==> config.mk <==
export PLATFORM = asap7
export DESIGN_NAME = inport_debouncer
export DESIGN_NICKNAME = d
export VERILOG_FILES = /design/src/rtl/inport_debouncer.sv
export SDC_FILE = /design/constraint.sdc
export NUM_CORES = 1
export LEC_CHECK = 0
export ABC_AREA = 1
export BUFFER_PORTS_ARGS = -buffer_cell BUFx2_ASAP7_75t_R
export CORE_UTILIZATION = 35
export CORNER = TC
export CTS_CLUSTER_DIAMETER = 50
export DETAILED_ROUTE_END_ITERATION = 16
export PLACE_DENSITY = 0.63
export REMOVE_ABC_BUFFERS = 1
export SYNTH_ARGS = -nofsm -noshare
export SYNTH_HDL_FRONTEND = slang
export SYNTH_SLANG_ARGS = --single-unit
==> constraint.sdc <==
# times in ps, capacitances in fF
create_clock -name clk -period 446 [get_ports clk]
set_input_delay 22.3 -clock clk [delete_from_list [all_inputs] [get_ports clk]]
set_output_delay 22.3 -clock clk [all_outputs]
set_load 1 [all_outputs]
==> src/rtl/inport_debouncer.sv <==
// -----------------------------------------------------------------------------
// inport_debouncer
//
// Purpose:
//    Turns the raw DE0-CV slide switches into a clean 32-bit value for the
//    datapath input port. The switch lines are first synchronised with two
//    flops. A settle counter then watches the synchronised value. A new value
//    is committed to out_inport only after it has stayed unchanged for
//    DEBOUNCE_CYCLES consecutive cycles. out_ready flags a committed value that
//    the control unit has not read yet.
//
// Parameters:
//    DATA_WIDTH       number of switch lines. The committed value is
//                     zero-extended to 32 bits.
//    DEBOUNCE_CYCLES  number of stable cycles needed before a commit. The
//                     legal range is 1..65535.
//    CNT_WIDTH        width of the settle counter. It must hold
//                     DEBOUNCE_CYCLES-1.
//
// Ports:
//    clk             system clock. All state changes on the rising edge.
//    reset           asynchronous, active-high reset.
//    in_switch       raw, asynchronous switch levels.
//    in_inport_read  read strobe from the control unit. It clears out_ready.
//    out_inport      committed value, {zeros, data}.
//    out_ready       a committed value has not been read yet.
//    out_overrun     a commit overwrote a value that was never read.
//
// Build option:
//    INPORT_OVERRUN_EN  When this macro is defined, the sticky overrun flag is
//                       built. When it is not defined, out_overrun is tied to 0.
// -----------------------------------------------------------------------------
module inport_debouncer #(
   parameter int DATA_WIDTH      = 8,
   parameter int DEBOUNCE_CYCLES = 16,
   parameter int CNT_WIDTH       = 16
) (
   input  logic                  clk,
   input  logic                  reset,
   input  logic [DATA_WIDTH-1:0] in_switch,
   input  logic                  in_inport_read,
   output logic [31:0]           out_inport,
   output logic                  out_ready,
   output logic                  out_overrun
);

   typedef enum logic {
      STABLE = 1'b0,
      SETTLE = 1'b1
   } state_t;

   // This is the counter value on the last cycle of the settle period.
   localparam logic [CNT_WIDTH-1:0] CNT_LAST = CNT_WIDTH'(DEBOUNCE_CYCLES - 1);

   logic [DATA_WIDTH-1:0] sync1_q;
   logic [DATA_WIDTH-1:0] sync2_q;
   logic [DATA_WIDTH-1:0] cand_q;
   logic [DATA_WIDTH-1:0] data_q;
   logic [CNT_WIDTH-1:0]  cnt_q;
   state_t                state_q;
   logic                  ready_q;

   logic changed;
   logic settle_done;
   logic commit;

   // Two-flop synchroniser. sync1_q feeds only sync2_q. This gives the first
   // flop a full cycle to resolve metastability.
   always_ff @(posedge clk or posedge reset) begin
      if (reset) begin
         sync1_q <= '0;
         sync2_q <= '0;
      end else begin
         sync1_q <= in_switch;
         sync2_q <= sync1_q;
      end
   end

   // settle_done marks the final cycle of an uninterrupted settle period.
   // commit is asserted only if the settled value differs from the committed
   // one. A bounce that returns to the old value therefore settles silently.
   always_comb begin
      changed     = (sync2_q != cand_q);
      settle_done = !changed && (state_q == SETTLE) && (cnt_q == CNT_LAST);
      commit      = settle_done && (cand_q != data_q);
   end

   // Debounce FSM. Any change on the synchronised value restarts the settle
   // period, whatever the current state. The counter never runs past
   // CNT_LAST, because the FSM leaves SETTLE on that cycle.
   always_ff @(posedge clk or posedge reset) begin
      if (reset) begin
         cand_q  <= '0;
         data_q  <= '0;
         cnt_q   <= '0;
         state_q <= STABLE;
         ready_q <= 1'b0;
      end else begin
         if (changed) begin
            cand_q  <= sync2_q;
            cnt_q   <= '0;
            state_q <= SETTLE;
         end else if (settle_done) begin
            state_q <= STABLE;
            if (commit) begin
               data_q <= cand_q;
            end
         end else if (state_q == SETTLE) begin
            cnt_q <= cnt_q + 1'b1;
         end

         // A commit in the same cycle as a read wins. The new value has not
         // been seen by the control unit yet.
         if (commit) begin
            ready_q <= 1'b1;
         end else if (in_inport_read) begin
            ready_q <= 1'b0;
         end
      end
   end

   // Zero-extend the committed value onto the 32-bit port.
   for (genvar gi = 0; gi < 32; gi++) begin : g_out
      if (gi < DATA_WIDTH) begin : g_data
         assign out_inport[gi] = data_q[gi];
      end else begin : g_zero
         assign out_inport[gi] = 1'b0;
      end
   end

   assign out_ready = ready_q;

`ifdef INPORT_OVERRUN_EN
   logic overrun_q;

   // The flag is set when a commit lands on an unread value. It stays set
   // until the next read. A read in the commit cycle consumes the old value,
   // so that case is not an overrun.
   always_ff @(posedge clk or posedge reset) begin
      if (reset) begin
         overrun_q <= 1'b0;
      end else if (commit && ready_q && !in_inport_read) begin
         overrun_q <= 1'b1;
      end else if (in_inport_read) begin
         overrun_q <= 1'b0;
      end
   end

   assign out_overrun = overrun_q;
`else
   assign out_overrun = 1'b0;
`endif

endmodule

---- Word level (Yosys, flattened, before mapping) ----
Index checks and enable logic that the tools add are counted.
storage, ports and cells
  logic and storage cells ................. 29
  register bits ........................... 50
cells by class
  equal/unequal tests ..................... 4
  mux-type cells .......................... 7
  reductions and logical operators ........ 9
  bitwise operators ....................... 1
  $add $sub $neg .......................... 1
operator list
  kind                     count
  $mux W16                 3
  $add A16 B1 Y16 const B  1
  $eq A16 B4 Y1 const B    1
  $ne A8 B8 Y1             2
  $reduce_bool A2 Y1       3
  $mux W1                  4
  $logic_and A1 B1 Y1      3
  $reduce_and A3 Y1        1
  $ne A2 B2 Y1 const B     1
  $reduce_and A2 Y1        1
  $logic_not A1 Y1         1
  $not A1 Y1               1

---- Longest topological paths before layout ----
Gate-level depths: netlist of the first run.
  word-level depth ........................ 6
  depth in mapped cells ................... 10
  gate-level depth less buffers ........... 8

---- Worst setup path before layout of the first run ----
OpenSTA, ideal clock, no wires.
  path kind ............................... reg-to-reg
  start ................................... reg cnt_q[0]
  end ..................................... reg data_q[5]
  buffers on the path ..................... 1
  required time ........................... 421.2 ps
  setup slack ............................. 183.9 ps
  arrival ................................. 237.3 ps
  setup time .............................. 24.8 ps
  stages on the path, launching flop included .. 9
  period minus slack after synthesis ...... 262.1 ps
  cells stage by stage .................... DFFASRHQNx1 -> NOR2x2 -> NAND2x2 -> NOR2x1 -> AND2x2 -> NAND2x2 -> BUFx12f -> NOR2x1 -> AOI21x1
on the way
  longest elaborated chain between the ends .. 4
ends and longest elaborated chain
  element                                 line  source
  start: declaration                      59    logic [CNT_WIDTH-1:0] cnt_q;
  start signal: assignment                109   cnt_q <= cnt_q + 1'b1;
  $eq A16 B4 Y1 (*)                       84    settle_done = !changed && (state_q == SETTLE) && (cnt_q == CNT_LAST);
  $logic_and A1 B1 Y1 (*)                 84
  $logic_and A1 B1 Y1                     85    commit = settle_done && (cand_q != data_q);
  $reduce_and A3 Y1 (no source line) (*)  --
  end signal: assignment                  106   data_q <= cand_q;
  end: declaration                        58    logic [DATA_WIDTH-1:0] data_q;
Mark *: on every way between the ends. The rest lies on a longest branch, timed or not.
A chain may end at the register's enable or synchronous reset.

---- Worst setup path after layout of the first run ----
  start ................................... reg cnt_q[8]
  end ..................................... reg cnt_q[11]
on the way
  longest elaborated chain between the ends .. 4
ends and longest elaborated chain
  element                                           line
  $add A16 B1 Y16 or $eq A16 B4 Y1 (tied branches)  109, 84
  $mux W16 or $logic_and A1 B1 Y1 (tied branches)   108, 84
  $mux W16 or $ne A2 B2 Y1 (tied branches)          --
  $mux W16 or $reduce_and A2 Y1 (tied branches)     --
Several ways; a longest one is shown, not always the timed one. The select of a mux whose other input is x is not followed.

==> results.sh, run 1 <==
export IMPL_crit_family="simple AND/OR/NAND/NOR gates"
export IMPL_cts_path_max_buffers=2
export IMPL_track_usage=0.0476
export IMPL_syn_to_final_growth_pct=16.5
export IMPL_holdBufCountCts=27
export IMPL_diodes=0
export IMPL_synth_compound_area_frac=0.0952
export IMPL_drt_initial_drc_count=30
export IMPL_cts_root_buf="BUFx4"
export IMPL_period_needed_ps=327
export IMPL_numCtsBuffers=5
export IMPL_synth_area_um2=41.6
export IMPL_core_rowCount=40
export IMPL_p_per_area_nw_per_um2=3920
export IMPL_port_buffers=19
export IMPL_final_util=0.414
export IMPL_status="completed"
export IMPL_hpwlAfterDp_um=438
export IMPL_synthXorXnorAreaFrac=0.0620
export IMPL_drive_above_1_share=0.290
export IMPL_wl_per_cell_um=1.30
export IMPL_htree_num_levels=2
export IMPL_cp_num_cells=8
export IMPL_synthAdderAreaFrac=0
export IMPL_crit_top_cell="NAND2x1"
export IMPL_die_h_um=12.9
export IMPL_synth_comb_area_leader="simple AND/OR/NAND/NOR gates"
export IMPL_worst_slew_pin_transition_ps=220
export IMPL_r2r_cells=8
export IMPL_slew_viol_final=0
export IMPL_fin_crit_sh=0.733
export IMPL_hold_viol=0
export IMPL_worstPathMaxFanout=11
export IMPL_ir_drop_uv=1520
export IMPL_required_ps=491
export IMPL_gp_congestion=0.527
export IMPL_core_um2=117
export IMPL_finalWirelength_um=595
export IMPL_path_cells="NAND2x1 > NOR2x1 > NAND2x1 > NOR2x1 > AOI21x1 > NAND2x1 > AND2x4 > NOR2x2"
export IMPL_vias_per_cell=5.06
export IMPL_ioPinCount=45
export IMPL_skew_ps=3.66
export IMPL_synth_avg_cell_area_um2=0.148
export IMPL_dr_pass1_iters=3
export IMPL_power_leakage_uw=0.0316
export IMPL_clk_latency_ps=59
export IMPL_synth_simple_gate_area_frac=0.266
export IMPL_worstPathBufferInverterCount=0
export IMPL_clk_pin_slew_ps=29
export IMPL_rsz0062_at_grt="false"
export IMPL_finalSetupViolCount=0
export IMPL_vias=2308
export IMPL_netlist_instances=282
export IMPL_grt_pass1_vias=2311
export IMPL_ys_warn_count=1
export IMPL_crit_type="reg2reg"
export IMPL_nFillCells=601
export IMPL_die_area_um2=167
export IMPL_placedInstanceArea_um2=45.7
export IMPL_final_nets=386
export IMPL_yosys_cell_types_count=32
export IMPL_grt_pass1_wl_mm=1.03
export IMPL_start_util=0.355
export IMPL_postCtsSetupBuffers=0
export IMPL_critPathSlowestCell="DFFASRHQNx1"
export IMPL_cts_resized=0
export IMPL_ys_seq_elements=50
export IMPL_cts_sinks=50
export IMPL_die_w_um=12.9
export IMPL_cts_tree="done"
export IMPL_slew_headroom=0.311
export IMPL_antenna_left=0
export IMPL_drc=0
export IMPL_endpoint_kind="flop"
export IMPL_finalSetupTns_ps=0
export IMPL_timing_fmax_mhz=3060
export IMPL_arrival_ps=372
export IMPL_critPathLaunchType="flop"
export IMPL_stdcell_area_um2=48.5
export IMPL_maxCapViolCount=0
export IMPL_grt_max_degree=51
export IMPL_min_path_type="in2async"
export IMPL_seq_area_frac_synth=0.455
export IMPL_cpPeakStageDelay_ps=96
export IMPL_grt_overflow=0
[kinds of logic after synthesis]
logic type	after synthesis
buffers and inverters	79
other	2
xor gates and xnor gates	16
DFF	50
and+or+nand+nor	100
AOI/OAI and AO/OA	35
[final timing paths]
kind                       slack (ps)            startpoint                    end
max reg2reg                       119  cnt_q[8]$_DFFE_PP0P_  cnt_q[11]$_DFFE_PP0P_
min                                 8                 reset   sync2_q[3]$_DFF_PP0_
max in group asynchronous         392                 reset   cnt_q[3]$_DFFE_PP0P_
max                               119  cnt_q[8]$_DFFE_PP0P_  cnt_q[11]$_DFFE_PP0P_
min in group clk                   10          in_switch[3]   sync1_q[3]$_DFF_PP0_
min reg2reg                        43  sync1_q[1]$_DFF_PP0_   sync2_q[1]$_DFF_PP0_
[where the power goes]
group	leakage, uW	total (uW)	internal [uW]	switching, uW
registers	0.00803	92.8	90.4	2.45
clock network	0.00109	76.2	30.7	45.5
logic	0.0225	21.2	9.05	12.1
[final cells by class]
| cell class | count | area, um2 | area share |
|---|---|---|---|
| clock buffer | 6 | 0.685 | 0.0141 |
| clock inverter | 2 | 0.204 | 0.00421 |
| tap | 80 | 2.33 | 0.0481 |
| timing repair buffer | 46 | 3.35 | 0.0691 |
| tie | 75 | 3.28 | 0.0676 |
| multi-input combinational | 151 | 17.6 | 0.364 |
| sequential | 50 | 19.0 | 0.391 |
| inverter | 46 | 2.07 | 0.0427 |
[per-stage QoR]
step	power, uW	setup WS, ps	hold WS [ps]	std cells
floorplan	110	146	11.9	322
global placement	113	129	27.7	421
detailed placement	113	124	27.8	421
CTS	192	123	8.49	456
global route	198	107	5.36	456
finish	190	119	8.30	456
[Yosys cell counts]
master,n,area share
DFFASRHQNx1,50,0.46
INVx1,43,0.045
NAND2x1,27,0.057
BUFx2,25,0.044
NOR2x1,21,0.044
XNOR2x2,15,0.058
NAND3x1,12,0.046
OAI21x1,12,0.034
NAND2x2,11,0.039
AOI21x1,10,0.028
NOR2x2,7,0.025
AND2x2,6,0.013
OA21x2,6,0.015
AO21x1,5,0.011
OR2x2,4,0.0084
AND4x1,3,0.0074
BUFx3,3,0.0063
BUFx6f,3,0.011
INVx2,3,0.0042
NOR3x1,3,0.012
OR3x1,2,0.0042
AND2x4,1,0.0035
AND2x6,1,0.0042
AND3x1,1,0.0021
AOI221x1,1,0.0049
BUFx12f,1,0.0063
BUFx4f,1,0.0028
OAI22x1,1,0.0035
OR4x1,1,0.0025
TIEHIx1,1,0.0011
TIELOx1,1,0.0011
XNOR2x1,1,0.0042
[placed cells by master (no fill, tap or decap), types with 11 or more instances in the layout]
master        n
NAND2x1      27
NAND3x1      12
TIELOx1      25
XNOR2x2      15
TIEHIx1      50
NOR2x1       21
DFFASRHQNx1  50
NAND2x2      11
INVx1        42
OAI21x1      12
BUFx2        46
[state kept, by name, indices dropped and copies added (netlist names)]
signal / cells
cnt_q: 16
cand_q: 8
data_q: 8
sync1_q: 8
sync2_q: 8
out_ready: 1
state_q: 1
[layer usage]
metal | global-route usage | vias up | wire length [um]
M1 | - | 938 | -
M2 | 0.101 | 1262 | 228
M3 | 0.0955 | 79 | 295
M4 | 0.0147 | 29 | 38
M5 | 0.0229 | 0 | 32
M6 | 0 | 0 | 0
M7 | 0 | - | 0
(Power assumes the default switching activity.)
==> run 2, diff against run 1 <==
==> constraint.sdc (replaced) <==
# times in ps, capacitances in fF
create_clock -name clk -period 330 [get_ports clk]
set_input_delay 16.5 -clock clk [delete_from_list [all_inputs] [get_ports clk]]
set_output_delay 16.5 -clock clk [all_outputs]
set_load 1 [all_outputs]
==> run 2 against run 1 <==
Compared with the run above: routed wire length grew 0.84%; combinational power rose by 37%; utilization increased by 0.58 points; power rose by 32%; register-to-register slack worse by 89 ps; largest cell class unchanged.
==> results.sh, run 2 (synthesis results as in run 1) <==
export IMPL_core_um2=117
export IMPL_cts_path_max_buffers=2
export IMPL_finalWirelength_um=600
export IMPL_cts_resized=0
export IMPL_gp_congestion=0.556
export IMPL_holdBufCountCts=27
export IMPL_path_cells="NOR2x2 > NAND2x2 > NOR2x1 > AOI21x1 > BUFx3 > AO21x1 > AND2x2"
export IMPL_die_h_um=12.9
export IMPL_worstPathMaxFanout=8
export IMPL_die_area_um2=167
export IMPL_rsz0062_at_grt="false"
export IMPL_dr_pass1_iters=3
export IMPL_largest_register="cnt_q"
export IMPL_grt_max_degree=51
export IMPL_largest_register_ffs=16
export IMPL_status="completed"
export IMPL_multi_input_area_um2=17.6
export IMPL_syn_to_final_growth_pct=18.2
export IMPL_slew_viol_final=0
export IMPL_clk_pin_slew_ps=31
export IMPL_cts_root_buf="BUFx4"
export IMPL_placedCellCount=428
export IMPL_drive_above_1_share=0.306
export IMPL_final_cell_mix="DFFASRHQNx1, TIEHIx1, BUFx2"
export IMPL_slew_headroom=0.318
export IMPL_antenna_left=0
export IMPL_numCtsBuffers=5
export IMPL_reg2reg_to="cnt_q[2]$_DFFE_PP0P_"
export IMPL_maxCapViolCount=0
export IMPL_rrSetupSlack_ps=30
export IMPL_finalSetupViolCount=0
export IMPL_diodes=0
export IMPL_arrival_ps=346
export IMPL_p_per_area_nw_per_um2=5120
export IMPL_critPathLaunchType="flop"
export IMPL_endpoint_kind="flop"
export IMPL_grt_pass1_vias=2362
export IMPL_pwr_share_seq=0.498
export IMPL_timing_fmax_mhz=3340
export IMPL_ioPinCount=45
export IMPL_ir_drop_uv=2640
export IMPL_power_frac_comb=0.116
export IMPL_critPathSlowestCell="DFFASRHQNx1"
export IMPL_min_path_type="in2async"
export IMPL_vias_per_cell=5.13
export IMPL_drt_initial_drc_count=38
export IMPL_period_needed_ps=300
export IMPL_skew_ps=4.08
export IMPL_clockPowerShare=0.386
export IMPL_grt_pass1_wl_mm=1.03
export IMPL_crit_type="reg2reg"
export IMPL_wl_per_cell_um=1.29
export IMPL_vias=2385
export IMPL_clk_latency_ps=60
export IMPL_hold_ws_ps=2.94
export IMPL_r2r_cells=7
export IMPL_htree_num_levels=2
export IMPL_cts_sinks=50
export IMPL_power_switching_uw=83.7
export IMPL_port_buffers=19
export IMPL_finalSetupTns_ps=0
export IMPL_cpPeakStageDelay_ps=80
export IMPL_instances_no_fill=465
export IMPL_power_leakage_uw=0.0331
export IMPL_start_util=0.355
export IMPL_r2r_start="cnt_q[0]$_DFFE_PP0P_"
export IMPL_postCtsSetupBuffers=0
export IMPL_p_int_uw=168
export IMPL_hold_viol=0
export IMPL_required_ps=376
export IMPL_worst_slew_pin_transition_ps=218
export IMPL_core_rowCount=40
export IMPL_drc=0
export IMPL_fin_crit_sh=0.908
export IMPL_grt_overflow=0
export IMPL_hpwlAfterDp_um=453
export IMPL_track_usage=0.0477
export IMPL_nFillCells=566
export IMPL_die_w_um=12.9
export IMPL_p_sw_frac=0.333
export IMPL_final_nets=395
export IMPL_cts_tree="done"
export IMPL_seq_area_um2=19.0
## run 2: cell types whose count changed in the layout (fill, tap and decap cells not counted), sizes merged
cell / delta
INV: +1
BUF: +8
## run 2: per-stage QoR
step	utilization	power (uW)	setup slack (ps)	cell area, um2
after floorplan	-	149	30.5	41.9
after global placement	0.395	152	41.1	46.3
after detailed placement	0.395	153	33.2	46.3
after CTS	0.419	254	30.1	49.1
after global routing	0.420	261	17.6	49.2
final	0.420	252	30.4	49.2
## run 2: worst max-delay path by stage
stage	from	end	cells after the start
after floorplan	cnt_q[8]$_DFFE_PP0P_	cnt_q[11]$_DFFE_PP0P_	8
after global placement	cnt_q[0]$_DFFE_PP0P_	cnt_q[2]$_DFFE_PP0P_	7
after detailed placement	cnt_q[0]$_DFFE_PP0P_	cnt_q[2]$_DFFE_PP0P_	7
after CTS	cnt_q[0]$_DFFE_PP0P_	cnt_q[2]$_DFFE_PP0P_	7
after global routing	cnt_q[0]$_DFFE_PP0P_	cnt_q[7]$_DFFE_PP0P_	8
final	cnt_q[0]$_DFFE_PP0P_	cnt_q[2]$_DFFE_PP0P_	7
## run 2: power groups by stage
stage	clock network (uW)	registers [uW]	logic (uW)
2_1_floorplan	0	129	19.9
3_3_place_gp	0	129	23.1
3_5_place_dp	0	130	23.3
4_1_cts	99.7	126	28.4
5_1_grt	104	126	31.1
6_report	97.2	125	29.1
## run 2: cell type report
type,count,share of cell area
repair buffers,55,0.0836
clock inverters,3,0.00622
inverters,46,0.0421
multi-input cells,151,0.359
flip-flops and latches,50,0.385
well taps,80,0.0474
tie cells,75,0.0667
clock buffers,5,0.0104
## run 2: layer usage
layer / global-route usage / vias up / wire [um]
M5: 0.0216 / 0 / 31
M1: - / 955 / -
M4: 0.0164 / 30 / 47
M2: 0.0990 / 1303 / 222
M3: 0.0972 / 97 / 299
M6: 0 / 0 / 0
M7: 0 / - / 0
## run 2: worst max-delay path: cells and delay by family, from the launching register on
family | cells | cell delay [ps]
and+or+nand+nor | 4 | 104
AOI/OAI and AO/OA | 2 | 62
DFF | 1 | 80
buffers and inverters | 1 | 38
==> run 3, diff against run 2 <==
==> constraint.sdc (replaced) <==
# times in ps, capacitances in fF
create_clock -name clk -period 350 [get_ports clk]
set_input_delay 17.5 -clock clk [delete_from_list [all_inputs] [get_ports clk]]
set_output_delay 17.5 -clock clk [all_outputs]
set_load 1 [all_outputs]
==> run 3 against run 2 <==
Compared with the run above: routed wire length grew 0.83%; non-clock buffer count shrank 6; largest power group unchanged; power shrank 6.1%; clock skew is essentially flat; critical endpoint is now cnt_q[6]$_DFFE_PP0P_; design area shrank 1.0%; register-to-register slack gained 23 ps.
==> results.sh, run 3 (synthesis results as in run 1) <==
export IMPL_diodes=0
export IMPL_p_sw_frac=0.331
export IMPL_finalSetupTns_ps=0
export IMPL_required_ps=394
export IMPL_finalWirelength_um=605
export IMPL_maxCapViolCount=0
export IMPL_largest_register_ffs=16
export IMPL_cts_resized=0
export IMPL_start_util=0.355
export IMPL_dr_pass1_iters=3
export IMPL_vias_per_cell=5.12
export IMPL_p_int_uw=158
export IMPL_crit_type="reg2reg"
export IMPL_clk_pin_slew_ps=30
export IMPL_finalSetupViolCount=0
export IMPL_endpoint_kind="flop"
export IMPL_track_usage=0.0480
export IMPL_seq_area_um2=19.0
export IMPL_die_area_um2=167
export IMPL_clk_latency_ps=60
export IMPL_core_rowCount=40
export IMPL_grt_max_degree=51
export IMPL_numCtsBuffers=5
export IMPL_wl_per_cell_um=1.32
export IMPL_drive_above_1_share=0.296
export IMPL_port_buffers=19
export IMPL_htree_num_levels=2
export IMPL_skew_ps=4.08
export IMPL_grt_pass1_wl_mm=1.03
export IMPL_nFillCells=598
export IMPL_critPathLaunchType="flop"
export IMPL_hold_viol=0
export IMPL_postCtsSetupBuffers=0
export IMPL_die_h_um=12.9
export IMPL_hpwlAfterDp_um=462
export IMPL_ioPinCount=45
export IMPL_pwr_share_seq=0.501
export IMPL_ir_drop_uv=1920
export IMPL_slew_viol_final=0
export IMPL_drc=0
export IMPL_min_path_type="in2async"
export IMPL_cts_path_max_buffers=2
export IMPL_p_per_area_nw_per_um2=4850
export IMPL_stdcell_area_um2=48.7
export IMPL_gp_congestion=0.552
export IMPL_cts_root_buf="BUFx4"
export IMPL_period_needed_ps=297
export IMPL_grt_overflow=0
export IMPL_power_leakage_uw=0.0321
export IMPL_arrival_ps=340
export IMPL_placedInstanceArea_um2=45.9
export IMPL_syn_to_final_growth_pct=17.0
export IMPL_cts_tree="done"
export IMPL_grt_pass1_vias=2302
export IMPL_power_switching_uw=78.2
export IMPL_status="completed"
export IMPL_core_um2=117
export IMPL_timing_fmax_mhz=3370
export IMPL_final_nets=389
export IMPL_fin_crit_sh=0.848
export IMPL_cts_sinks=50
export IMPL_holdBufCountCts=27
export IMPL_worstPathMaxFanout=14
export IMPL_largest_register="cnt_q"
export IMPL_antenna_left=0
export IMPL_vias=2348
export IMPL_slew_headroom=0.300
export IMPL_drt_initial_drc_count=41
export IMPL_worst_slew_pin_transition_ps=224
export IMPL_final_cell_mix="DFFASRHQNx1, TIEHIx1, BUFx2"
export IMPL_clockPowerShare=0.385
export IMPL_die_w_um=12.9
export IMPL_power_frac_comb=0.114
export IMPL_rsz0062_at_grt="false"
export IMPL_multi_input_area_um2=17.6
## run 3: path summary, 6_finish.rpt
path / from / end / slack [ps] / cells past startpoint
worst min register to register: sync1_q[1]$_DFF_PP0_ / sync2_q[1]$_DFF_PP0_ / 42 / 1
worst max-delay path: cnt_q[0]$_DFFE_PP0P_ / cnt_q[6]$_DFFE_PP0P_ / 53 / 8
worst max register to register: cnt_q[0]$_DFFE_PP0P_ / cnt_q[6]$_DFFE_PP0P_ / 53 / 8
min in group clk: in_switch[7] / sync1_q[7]$_DFF_PP0_ / 5 / 4
max in group asynchronous: reset / cnt_q[12]$_DFFE_PP0P_ / 300 / 2
worst min-delay path: reset / sync1_q[1]$_DFF_PP0_ / 4 / 2
## run 3: cell type report
cell class | count | area share
tie | 75 | 0.0673
multi-input combinational | 151 | 0.362
clock buffer | 5 | 0.0105
sequential | 50 | 0.389
tap | 80 | 0.0479
inverter | 46 | 0.0425
timing repair buffer | 49 | 0.0742
clock inverter | 3 | 0.00629
## run 3: stage by stage
stage               std cells  total power, uW  hold slack [ps]  worst slack [ps]  utilization
floorplan                 322              140             7.12              50.5            -
global placement          424              144             22.9              61.8        0.392
detailed placement        424              144             23.0              57.9        0.392
CTS                       459              240             2.57              54.9        0.416
global route              459              246            0.956              40.3        0.416
finish                    459              236             4.15              53.1        0.416
## run 3: critical path, cell delays in order (launching register included)
cell,delay (ps)
DFFASRHQNx1,82
NOR2x2,24
NAND2x2,24
INVx2,15
NAND2x1,11
OAI21x1,58
OR2x2,43
NAND2x1,11
NOR2x1,11
## run 3: metal layers
layer / GRT usage / vias up / wire length (um)
M1: - / 944 / -
M2: 0.0975 / 1290 / 225
M3: 0.0992 / 81 / 309
M4: 0.0178 / 33 / 39
M5: 0.0209 / 0 / 30
M6: 0 / 0 / 0
M7: 0 / - / 0
## run 3: power by group through the flow
stage	Combinational, uW	Sequential [uW]	Clock, uW
floorplan	18.8	122	0
global placement	21.8	122	0
detailed placement	22.0	122	0
CTS	26.7	118	94.6
global route	28.8	119	98.5
finish	27.0	118	91.1
